**src/rtl/mag_cmp_pkg.sv**
```systemverilog
// Shared definitions for the serial magnitude comparator: result codes and FSM state encoding.
package mag_cmp_pkg;

  localparam logic [1:0] CMP_ZERO = 2'b00;
  localparam logic [1:0] CMP_GT   = 2'b01;
  localparam logic [1:0] CMP_LT   = 2'b10;
  localparam logic [1:0] CMP_EQ   = 2'b11;

  typedef enum logic [1:0] {
    StIdle = 2'b00,
    StRun  = 2'b01,
    StDone = 2'b10
  } state_e;

endpackage

```
**src/rtl/mag_cmp_bit.sv**
```systemverilog
// Single bit-pair decision; invert flips the sense for the sign bit of two's-complement operands.
module mag_cmp_bit (
  input  logic a_i,
  input  logic b_i,
  input  logic invert_i,
  output logic gt_o,
  output logic lt_o
);

  logic a_wins;
  logic b_wins;

  always_comb begin
    a_wins = a_i & ~b_i;
    b_wins = ~a_i & b_i;
    gt_o   = invert_i ? b_wins : a_wins;
    lt_o   = invert_i ? a_wins : b_wins;
  end

endmodule

```
**src/rtl/mag_compare_serial.sv**
```systemverilog
// Bit-serial magnitude comparator: scans captured operands MSB first and stops at the first
// differing bit pair.
module mag_compare_serial
  import mag_cmp_pkg::*;
#(
  parameter int unsigned WIDTH = 8
) (
  input  logic             clk_i,
  input  logic             rst_ni,
  input  logic             start_i,
  input  logic             clear_i,
  input  logic             signed_mode_i,
  input  logic [WIDTH-1:0] a_i,
  input  logic [WIDTH-1:0] b_i,
  output logic             busy_o,
  output logic             done_o,
  output logic [1:0]       r_o
);

  localparam int unsigned IdxW = $clog2(WIDTH);
  localparam logic [IdxW-1:0] IdxMsb = IdxW'(WIDTH - 1);

  state_e           state_q, state_d;
  logic [WIDTH-1:0] a_q, a_d;
  logic [WIDTH-1:0] b_q, b_d;
  logic             signed_q, signed_d;
  logic             zero_q, zero_d;
  logic [IdxW-1:0]  idx_q, idx_d;
  logic [1:0]       r_q, r_d;

  logic bit_gt;
  logic bit_lt;

  mag_cmp_bit u_bit (
    .a_i      (a_q[idx_q]),
    .b_i      (b_q[idx_q]),
    .invert_i (signed_q && (idx_q == IdxMsb)),
    .gt_o     (bit_gt),
    .lt_o     (bit_lt)
  );

  always_comb begin
    state_d  = state_q;
    a_d      = a_q;
    b_d      = b_q;
    signed_d = signed_q;
    zero_d   = zero_q;
    idx_d    = idx_q;
    r_d      = r_q;

    unique case (state_q)
      StIdle: begin
        // start wins over clear here; clear only acts on a comparison in progress
        if (start_i) begin
          a_d      = a_i;
          b_d      = b_i;
          signed_d = signed_mode_i;
          zero_d   = (a_i == '0) && (b_i == '0);
          idx_d    = IdxMsb;
          state_d  = StRun;
        end
      end
      StRun: begin
        if (clear_i) begin
          state_d = StIdle;
        end else if (bit_gt) begin
          r_d     = CMP_GT;
          state_d = StDone;
        end else if (bit_lt) begin
          r_d     = CMP_LT;
          state_d = StDone;
        end else if (idx_q == '0) begin
          r_d     = zero_q ? CMP_ZERO : CMP_EQ;
          state_d = StDone;
        end else begin
          idx_d = idx_q - 1'b1;
        end
      end
      StDone: begin
        state_d = StIdle;
      end
      default: begin
        state_d = StIdle;
      end
    endcase
  end

  always_ff @(posedge clk_i or negedge rst_ni) begin
    if (!rst_ni) begin
      state_q  <= StIdle;
      a_q      <= '0;
      b_q      <= '0;
      signed_q <= 1'b0;
      zero_q   <= 1'b0;
      idx_q    <= IdxMsb;
      r_q      <= CMP_ZERO;
    end else begin
      state_q  <= state_d;
      a_q      <= a_d;
      b_q      <= b_d;
      signed_q <= signed_d;
      zero_q   <= zero_d;
      idx_q    <= idx_d;
      r_q      <= r_d;
    end
  end

  always_comb begin
    busy_o = (state_q == StRun);
    done_o = (state_q == StDone);
    r_o    = r_q;
  end

endmodule

```
**config.mk**
```make
export PLATFORM = asap7
export DESIGN_NAME = mag_compare_serial
export DESIGN_NICKNAME = d
export VERILOG_FILES = /design/src/rtl/mag_cmp_pkg.sv /design/src/rtl/mag_cmp_bit.sv /design/src/rtl/mag_compare_serial.sv
export SDC_FILE = /design/constraint.sdc
export NUM_CORES = 1
export LEC_CHECK = 0
export BUFFER_PORTS_ARGS = -buffer_cell BUFx2_ASAP7_75t_R
export CAP_MARGIN = 0
export CORE_MARGIN = 1
export CORE_UTILIZATION = 50
export CORNER = WC
export DETAILED_ROUTE_END_ITERATION = 6
export GPL_TIMING_DRIVEN = 0
export PLACE_DENSITY_LB_ADDON = 0.05
export REMOVE_ABC_BUFFERS = 1
export SLEW_MARGIN = 20
export SYNTH_ARGS = -nofsm -noshare
export SYNTH_HDL_FRONTEND = slang
export SYNTH_HIERARCHICAL = 1
export SYNTH_MINIMUM_KEEP_SIZE = 0
export SYNTH_SLANG_ARGS = --single-unit
```
**constraint.sdc**
```tcl
# times in ps, capacitances in fF
create_clock -name clk_i -period 640 [get_ports clk_i]
set_input_delay 96 -clock clk_i [delete_from_list [all_inputs] [get_ports clk_i]]
set_output_delay 96 -clock clk_i [all_outputs]
set_load 10 [all_outputs]
```
Word-level counts from Yosys, hierarchy flattened
Index checks and enable logic that the tools add are counted.

cells by class
  mux-type cells = 22
  bitwise gates (word level) = 5
  multiply operators = 0
  add/sub/neg operators = 1
  magnitude comparators = 1
  shift operators = 0
  reductions and logical operators = 12
  equal/unequal tests = 9
  div/mod/pow operators = 0

operators by type and width
  kind                 count
  $mux 2               9
  $logic_not 8->1      2
  $mux 3               5
  $ne 2x2->1 const B   5
  $bmux 1 s3           2
  $pmux 3 s2           1
  $reduce_and 6->1     1
  $ne 5x2->1 const B   1
  $lt 3x4->1 const B   1
  $mux 1               4
  $pmux 2 s2           1
  $reduce_and 2->1     2
  $eq 3x3->1 const B   1
  $logic_not 3->1      1
  $not 1->1            3
  $reduce_and 3->1     1
  $reduce_bool 3->1    1
  $sub 3x1->3 const B  1
  $and 1x1->1          2
  $eq 2x1->1 const B   1
  $eq 2x2->1 const B   1
  $logic_and 1x1->1    2
  $logic_not 2->1      1
  $reduce_bool 2->1    1

storage, ports and cells
  memories = 0
  bits of input ports = 21
  latch bits = 0
  output and inout bits = 4
  word-level logic and storage cells = 57
  bits in read-only memories = 0
  RAM bits = 0
  register bits = 25

Longest topological paths before layout
Gate-level depths: netlist (run 1).

  depth after elaboration = 9
  mapped depth = 13
  depth with buffers taken out = 11

By module
Netlist (run 1), hierarchy kept.

modules (own cells, without submodules)
  module              cells an instance  times used  sequential area each (sq um)  area each (sq um)
  mag_compare_serial  133                1           9.477                         19.056
  mag_cmp_bit         7                  1           0.000                         0.583

Worst setup path after synthesis (run 1)
No wires, ideal clock.

  kind = register to register
  start = reg idx_q[0]
  end = reg idx_q[1]
  setup time = 10.6 ps
  period minus slack after synthesis = 588.9 ps
  setup slack = 51.1 ps
  required time = 629.4 ps
  buffers on the path = 3
  stages on the path, launching flop included = 14
  arrival = 578.4 ps
  cell sequence = DFFASRHQNx1 BUFx3 BUFx3 NAND2x1 OA211x2 OR3x1 OA21x2 INVx2 NOR2x1 AO21x2 OR4x1 OR4x1 OA211x2 BUFx6f

between the ends
  longest elaborated chain between the ends = 7
  elaborated cells between the ends (all ways) = 23
  those cells by class = add/sub (1); eq/ne (4); mux (11); bitwise (4); reduce/logical (3)

RTL lines
  what                                   line                                                RTL
  start: declaration                     mag_compare_serial.sv:28                            logic [IdxW-1:0] idx_q, idx_d;
  start signal: assignment               mag_compare_serial.sv:95                            idx_q <= IdxMsb;
  start signal: assignment               mag_compare_serial.sv:103                           idx_q <= idx_d;
  $bmux 1 s3 (on tied branches)          mag_compare_serial.sv:36, mag_compare_serial.sv:35
  $mux 1 (on tied branches)              mag_compare_serial.sv:36, mag_compare_serial.sv:35
  $not 1->1 (on tied branches)           mag_cmp_bit.sv:14, mag_cmp_bit.sv:15
  $and 1x1->1 (on tied branches)         mag_cmp_bit.sv:14, mag_cmp_bit.sv:15
  $mux 1 (*)                             mag_cmp_bit.sv:16                                   gt_o = invert_i ? b_wins : a_wins;
  named net bit_gt                       mag_compare_serial.sv:31                            logic bit_gt;
  $ne 2x2->1 (no source line) (*)        n/a
  $reduce_and 6->1 (no source line) (*)  n/a

Mark *: on every way through the listed nets, which the timed path passes. The rest lies on a longest branch. The select of a mux whose other input is x is not followed.
A chain may end at the register's enable or synchronous reset.

Worst setup path in the final report (run 1)
  start = reg idx_q[1]
  end = reg idx_q[2]

The elaborated chain is that of the path after synthesis.

==> results of run 1 <==
-- cell families (layout without fill, tap and decap cells) --
group                  Yosys count  after routing  synth area share
AND/OR/NAND/NOR                 47             47             0.221
buffers and inverters           27             54            0.0802
other                            1             25           0.00223
AO/OA/AOI/OAI                   40             40             0.214
flip-flops                      25             25             0.483
-- layer usage --
| layer | track usage | up-vias | part of all wire |
|---|---|---|---|
| M7 | 0 | - | 0 |
| M6 | 0 | 0 | 0 |
| M1 | - | 547 | - |
| M3 | 0.135 | 78 | 0.47 |
| M4 | 0.0221 | 16 | 0.084 |
| M2 | 0.170 | 790 | 0.40 |
| M5 | 0.0296 | 0 | 0.042 |
-- layout by cell type (no fill, tap or decap) --
cell and count:
OA211x2 8, AO31x2 1, AND3x1 3, OR4x1 7, OA21x2 4, OR4x2 1, INVx1 15, TIEHIx1 25
BUFx2 30, AND2x2 8, OR3x1 3, AO21x2 2, BUFx4f 4, OR2x2 2, INVx2 4, BUFx3 1
AO21x1 19, OAI22x1 1, OR2x4 1, NAND2x1 6, OR5x2 1, DFFASRHQNx1 25, OR5x1 1, OAI21x1 4
OA22x2 1, NOR2x1 14
-- stage by stage --
step,setup TNS [ps],hold WS [ps]
floorplan,0,53.2
global placement,-26.4,82.7
detailed placement,-24.5,84.5
CTS,0,40.3
global route,0,37.0
finish,0,39.3
-- area by class of cell --
cell class | instances | share of cell area
Clock buffer | 4 | 0.0121
Tie cell | 25 | 0.0455
Multi-Input combinational cell | 87 | 0.356
Tap cell | 44 | 0.0534
Inverter | 19 | 0.0370
Sequential cell | 25 | 0.394
Timing Repair Buffer | 31 | 0.102
-- power breakdown --
part           internal (W)  switching, W
clock            0.00000498     0.0000105
sequential        0.0000589     0.0000108
combinational     0.0000524     0.0000593
-- state kept, by name, indices dropped and copies added, names as in the netlist --
name	flops
r_o	2
state_q	2
signed_q	1
b_q	8
zero_q	1
idx_q	3
a_q	8
-- final timing paths --
path / from / slack [ps] / to / depth (start not counted)
worst max-delay path: idx_q[1] / 65 / idx_q[2] / 11
worst min-delay path: rst_ni / 39 / state_q[0] / 1
worst max register to register: idx_q[1] / 65 / idx_q[2] / 11
min in group clk_i: b_i[2] / 42 / b_q[2] / 2
worst min register to register: r_o[1] / 83 / r_o[1] / 1
max in group asynchronous: rst_ni / 515 / idx_q[2] / 1
-- critical path, cell delays in order, from the launching register on --
cell,delay (ps)
DFFASRHQNx1,104
BUFx2,59
NAND2x1,18
OA211x2,55
AO21x1,35
OA21x2,38
INVx2,16
NOR2x1,18
AO21x2,40
OR4x1,78
OR5x2,89
OA21x2,30
==> impl_metrics.json, run 1 <==
{
  "clk_path_buf_depth": 2,
  "synth-async-reset-ratio": 1.00,
  "n_fill_cell": 230,
  "p_leak_nw": 218,
  "wl_m4_um": 30,
  "coreArea_um2": 36.9,
  "diodes": 0,
  "maxCapViolCount": 0,
  "hpwlAfterDp_um": 270,
  "setup_slack_ps": 65.5,
  "fin_total_pwr_w": 0.000197,
  "drt_wl_total_um": 357,
  "num_io_pins": 25,
  "place_ws_ps": -12.5,
  "cts.hold.buffers_added": 0,
  "cts_made_buffers": 3,
  "start_util": 0.532,
  "fin_crit_ps": 575,
  "rsz0062_at_grt": "false",
  "grt_first_pass_wirelength_um": 628,
  "die_w_um": 8.27,
  "ys_types": 26,
  "setup_violations": 0,
  "synth_top_cell_by_area": "DFFASRHQNx1",
  "hold_path_class": "in2async",
  "multi_input_area_um2": 8.54,
  "finalCritPeriodShare": 0.898,
  "max_slew_margin": 0.454,
  "start_kind": "flop",
  "syn_area_um2": 19.6,
  "final_nets": 213,
  "grt_overflow": 0,
  "die-area_um2": 68.3,
  "utilization": 0.651,
  "fmax_mhz": 1740,
  "run_status": "finished clean",
  "fin_area_um2": 24.0,
  "dpl_cell_area_um2": 23.5,
  "synth_common_cells": "25 x DFFASRHQNx1, 19 x AO21x1, 15 x INVx1",
  "yosysWarnings": 33,
  "die_h_um": 8.27,
  "grt_use_total": 0.0724,
  "wl_m3_um": 167,
  "synth_top_area_frac": 0.483,
  "cts-resized-gates": 0,
  "hold_viol_final": 0,
  "path_class": "reg2reg",
  "grt_pass1_vias": 1390,
  "regArea_um2": 9.48,
  "cp_data_arrival_time_ps": 655,
  "wl_m2_um": 142,
  "worst_slew_pin_slew_ps": 175,
  "cts_setup_buffers": 3,
  "placementRows": 22,
  "clk_pin_slew_ps": 64,
  "synth_ff_type": "DFFASRHQNx1",
  "drt_iter0_drc": 18,
  "synth.most_common_cell": "DFFASRHQNx1",
  "maxSlewViolCount": 0,
  "clock-sinks": 25,
  "num_vias": 1431,
  "path_max_fanout": 11,
  "syn_to_final_growth_pct": 22.3,
  "final_antenna_net_count": 0,
  "grt_max_degree": 26,
  "seq_area_frac_synth": 0.483,
  "gp_congestion": 0.480,
  "required_ps": 721,
  "ir_worst_vdd_mv": 2.16,
  "syn_inst": 140,
  "p_per_area_nw_per_um2": 8200,
  "io_buffers": 24,
  "wl_per_cell_um": 1.52,
  "final_layout_size_suffix_gt1_frac": 0.356,
  "synth_area_leaders": "DFFASRHQNx1 48%, AO21x1 8.5%, NOR2x1 6.2%",
  "skew_ps": 7.14,
  "finalNonFillerCells": 235,
  "cts_tree": "built",
  "drt_pre_antenna_iters": 2,
  "clock_latency_ps": 73,
  "htree_levels": 1,
  "postSynthAreaPerCell_um2": 0.140,
  "dp_cells": 228,
  "critical_path.endpoint_type": "flop",
  "drc": 0,
  "via_per_inst": 6.09,
  "cts-root-buf": "BUFx2",
  "ys_ff_latch": 25
}
Power figures use the tool's default switching activity.
==> run 2: changes to the inputs <==
--- a/config.mk
+++ b/config.mk
@@ -13,7 +13,6 @@
 export DETAILED_ROUTE_END_ITERATION = 6
 export GPL_TIMING_DRIVEN = 0
 export PLACE_DENSITY_LB_ADDON = 0.05
-export REMOVE_ABC_BUFFERS = 1
 export SLEW_MARGIN = 20
 export SYNTH_ARGS = -nofsm -noshare
 export SYNTH_HDL_FRONTEND = slang
==> run 2 against run 1 <==
Critical path depth is 2 higher. Die area did not move. Register-to-register slack worse by 41 ps. First-iteration DRC count is 22% higher. Global-route usage about the same. Worst setup slack worse by 41 ps. Maximum frequency is 6.7% lower. Critical endpoint is now idx_q[1]. Cell count increased by 0.43%. Sequential power is essentially flat. Flip-flop and latch count did not move. Largest cell class unchanged. Clock-buffer cell count unchanged. Clock power hardly changed.
==> impl_metrics.json, run 2 (synthesis gave the netlist of run 1 again) <==
{
  "final_nets": 214,
  "die_h_um": 8.27,
  "p_per_area_nw_per_um2": 8270,
  "maxSlewViolCount": 0,
  "gp_congestion": 0.482,
  "clock_latency_ps": 73,
  "maxCapViolCount": 0,
  "p_leak_nw": 218,
  "multi_input_area_um2": 8.54,
  "cts.hold.buffers_added": 0,
  "drt_iter0_drc": 22,
  "wl_m4_um": 34,
  "final_common_cell": "BUFx2",
  "wl_m3_um": 178,
  "regArea_um2": 9.48,
  "wl_m2_um": 138,
  "fin_crit_ps": 616,
  "via_per_inst": 5.96,
  "n_fill_cell": 216,
  "setup_violations": 0,
  "max_slew_margin": 0.447,
  "io_buffers": 24,
  "final_layout_size_suffix_gt1_frac": 0.359,
  "start_util": 0.532,
  "diodes": 0,
  "hold_path_class": "in2async",
  "grt_first_pass_wirelength_um": 621,
  "die_w_um": 8.27,
  "die-area_um2": 68.3,
  "start_kind": "flop",
  "final_antenna_net_count": 0,
  "rsz0062_at_grt": "false",
  "coreArea_um2": 36.9,
  "placementRows": 22,
  "num_io_pins": 25,
  "setup_tns_ps": 0,
  "critical_path.endpoint_type": "flop",
  "cts_tree": "built",
  "drt_wl_total_um": 369,
  "drt_pre_antenna_iters": 3,
  "skew_ps": 7.50,
  "num_vias": 1407,
  "hold_viol_final": 0,
  "grt_pass1_vias": 1372,
  "path_max_fanout": 10,
  "finalCritPeriodShare": 0.962,
  "reg_top3": "a_q x8, b_q x8, idx_q x3",
  "layout_common_cells": "33 x BUFx2, 25 x DFFASRHQNx1, 25 x TIEHIx1, 19 x AO21x1, 15 x INVx1",
  "cts-root-buf": "BUFx2",
  "run_status": "finished clean",
  "path_class": "reg2reg",
  "drc": 0,
  "syn_to_final_growth_pct": 22.3,
  "fmax_mhz": 1620,
  "clk_path_buf_depth": 2,
  "hpwlAfterDp_um": 284,
  "grt_overflow": 0,
  "grt_max_degree": 26,
  "cp_data_arrival_time_ps": 697,
  "grt_use_total": 0.0728,
  "htree_levels": 1,
  "required_ps": 721,
  "r2r_slack_ps": 24,
  "worst_slew_pin_slew_ps": 177,
  "cts_made_buffers": 3,
  "clk_pin_slew_ps": 63,
  "utilization": 0.651,
  "cts_setup_buffers": 0,
  "r2r_cells": 13,
  "cts-resized-gates": 0,
  "wl_per_cell_um": 1.56,
  "clock-sinks": 25,
  "ir_worst_vdd_mv": 2.16
}
## run 2: changes by cell type in the layout (fill, tap and decap cells not counted), sizes merged
cell / change
BUF: +1
## run 2: critical path: stages (launching register included)
cell and delay (ps):
DFFASRHQNx1 93, BUFx3 41, BUFx3 45, NAND2x1 16, OA211x2 55, OR3x1 45, OA21x2 29, INVx2 16
NOR2x1 18, AO21x2 40, OR4x1 78, OR4x1 62, OA211x2 57, BUFx6f 27
## run 2: area by class of cell
type                    count  share of cell area
plain buffers               8              0.0285
clock buffers               4              0.0121
inverters                  19              0.0370
multi-input cells          87               0.356
flip-flops and latches     25               0.395
well taps                  44              0.0534
tie cells                  25              0.0455
repair buffers             24              0.0729
## run 2: metrics by stage
| step | cells | hold slack, ps | total power [W] | area [um^2] | setup slack (ps) |
|---|---|---|---|---|---|
| final | 236 | 42.1 | 0.000198 | 24.0 | 24.2 |
| after global routing | 236 | 36.8 | 0.000206 | 24.0 | 13.1 |
| after global placement | 232 | 82.3 | 0.000182 | 23.7 | 29.5 |
| after detailed placement | 232 | 84.0 | 0.000184 | 23.7 | 27.6 |
| after floorplan | 164 | 53.2 | 0.000168 | 20.7 | 51.1 |
| after CTS | 236 | 41.6 | 0.000199 | 24.0 | 25.1 |
## run 2: per-layer routing
metal / up-vias / share of wire / global-route usage
M1: 549 / - / -
M2: 766 / 0.37 / 0.166
M3: 76 / 0.48 / 0.140
M4: 16 / 0.092 / 0.0215
M5: 0 / 0.049 / 0.0303
M6: 0 / 0 / 0
M7: - / 0 / 0
## run 2: worst paths after layout
check,start,endpoint
worst max register to register,idx_q[0],idx_q[1]
max in group asynchronous,rst_ni,idx_q[1]
worst min-delay path,rst_ni,b_q[0]
min in group clk_i,a_i[4],a_q[4]
worst max-delay path,idx_q[0],idx_q[1]
worst min register to register,r_o[1],r_o[1]
## run 2: where the power goes
| group | internal (W) | leakage [nW] | total (W) | switching, W |
|---|---|---|---|---|
| Combinational | 0.0000530 | 155 | 0.000113 | 0.0000602 |
| Clock | 0.00000497 | 3.77 | 0.0000153 | 0.0000104 |
| Sequential | 0.0000589 | 59.9 | 0.0000697 | 0.0000108 |
| Total | 0.000117 | 218 | 0.000198 | 0.0000814 |
==> run 3: changes to the inputs <==
--- a/config.mk
+++ b/config.mk
@@ -12,7 +12,8 @@
 export CORNER = WC
 export DETAILED_ROUTE_END_ITERATION = 6
 export GPL_TIMING_DRIVEN = 0
-export PLACE_DENSITY_LB_ADDON = 0.05
+export MAX_ROUTING_LAYER = M5
+export PLACE_DENSITY = 0.73
 export SLEW_MARGIN = 20
 export SYNTH_ARGS = -nofsm -noshare
 export SYNTH_HDL_FRONTEND = slang
==> run 3 against run 2 <==
Worst setup slack worse by 1.6 ps. Maximum frequency down 0.26%. Cell count unchanged. Wire length up 1.4%. Largest power group unchanged. Die area unchanged.
==> impl_metrics.json, run 3 (synthesis gave the netlist of run 1 again) <==
{
  "start_util": 0.532,
  "hpwlAfterDp_um": 282,
  "drt_iter0_drc": 32,
  "use_m2": 0.160,
  "worst_slew_pin_slew_ps": 174,
  "drt_wl_total_um": 374,
  "drt_pre_antenna_iters": 2,
  "place_ws_ps": 27.3,
  "wl_m2_um": 145,
  "p_leak_nw": 219,
  "reg_top3": "a_q x8, b_q x8, idx_q x3",
  "finalCritPeriodShare": 0.965,
  "clk_pin_slew_ps": 63,
  "final_layout_size_suffix_gt1_frac": 0.359,
  "start_kind": "flop",
  "syn_to_final_growth_pct": 22.4,
  "busiest_layer": "M2",
  "gp_congestion": 0.550,
  "setup_slack_ps": 22.6,
  "fin_area_um2": 24.0,
  "required_ps": 716,
  "ir_worst_vdd_mv": 2.33,
  "grt_use_total": 0.0957,
  "cts_setup_buffers": 0,
  "grt_max_degree": 26,
  "maxSlewViolCount": 0,
  "path_class": "reg2reg",
  "clock-sinks": 25,
  "num_io_pins": 25,
  "placementRows": 22,
  "cts.hold.buffers_added": 0,
  "clk_path_buf_depth": 2,
  "drc": 0,
  "final_common_cell": "BUFx2",
  "via_per_inst": 6.10,
  "hold_viol_final": 0,
  "num_vias": 1439,
  "die-area_um2": 68.3,
  "hold_path_class": "in2async",
  "htree_levels": 1,
  "final_antenna_net_count": 0,
  "grt_use_m4": 0.0172,
  "cts-resized-gates": 0,
  "setup_tns_ps": 0,
  "critical_path.endpoint_type": "flop",
  "grt_pass1_vias": 1394,
  "layout_common_cells": "33 x BUFx2, 25 x DFFASRHQNx1, 25 x TIEHIx1, 19 x AO21x1, 15 x INVx1",
  "skew_ps": 8.04,
  "cts_tree": "built",
  "cp_data_arrival_time_ps": 693,
  "coreArea_um2": 36.9,
  "rsz0062_at_grt": "false",
  "fmax_mhz": 1620,
  "finalNonFillerCells": 236,
  "p_per_area_nw_per_um2": 8260,
  "fin_crit_ps": 617,
  "wl_per_cell_um": 1.58,
  "grt_overflow": 0,
  "run_status": "finished clean",
  "io_buffers": 24,
  "die_w_um": 8.27,
  "dpl_cell_area_um2": 23.7,
  "cts-root-buf": "BUFx2",
  "max_slew_margin": 0.455,
  "die_h_um": 8.27,
  "grt_first_pass_wirelength_um": 631,
  "dp_cells": 232,
  "maxCapViolCount": 0,
  "wl_m4_um": 26,
  "path_max_fanout": 10,
  "setup_violations": 0,
  "final_nets": 214,
  "cts_made_buffers": 3,
  "diodes": 0,
  "clock_latency_ps": 73,
  "wl_m3_um": 187,
  "m3_usage": 0.155
}
## run 3: path summary, 6_finish.rpt
check / from / end / slack (ps) / cells after the start
worst min-delay path: rst_ni / r_o[1] / 40 / 1
worst max-delay path: idx_q[0] / idx_q[1] / 23 / 13
worst max register to register: idx_q[0] / idx_q[1] / 23 / 13
min in group clk_i: signed_mode_i / signed_q / 42 / 2
worst min register to register: r_o[1] / r_o[1] / 83 / 1
max in group asynchronous: rst_ni / idx_q[2] / 511 / 1
## run 3: power breakdown
part           total [W]  internal, W  switching [W]
Combinational   0.000114    0.0000532      0.0000604
Clock          0.0000152   0.00000497      0.0000102
Sequential     0.0000697    0.0000589      0.0000108
Total           0.000199     0.000117      0.0000814
## run 3: metal layers
metal	part of all wire	vias to the layer above
M1	-	549
M2	0.39	799
M3	0.50	76
M4	0.070	15
M5	0.040	0
M6	0	0
M7	0	-
## run 3: cell type report
type / count / area [um^2]
Inverter: 19 / 0.889
Buffer: 8 / 0.714
Fill cell: 233 / 12.8
Clock buffer: 4 / 0.292
Timing Repair Buffer: 24 / 1.75
Tie cell: 25 / 1.09
Tap cell: 44 / 1.28
Multi-Input combinational cell: 87 / 8.54
Sequential cell: 25 / 9.48
## run 3: critical path, stage by stage, from the launching register on
cell and delay [ps]:
DFFASRHQNx1 93, BUFx3 41, BUFx4f 41, NAND2x1 15, OA211x2 55, OR3x1 45, OA21x2 29, INVx2 17
NOR2x1 18, AO21x2 40, OR4x1 78, OR4x1 62, OA211x2 57, BUFx6f 27
## run 3: metrics by stage
stage	util	hold WS [ps]	total power [W]
after floorplan	-	53.2	0.000168
after global placement	0.643	82.8	0.000182
after detailed placement	0.643	85.0	0.000184
after CTS	0.651	41.7	0.000199
after global routing	0.652	39.2	0.000207
final	0.652	40.4	0.000199
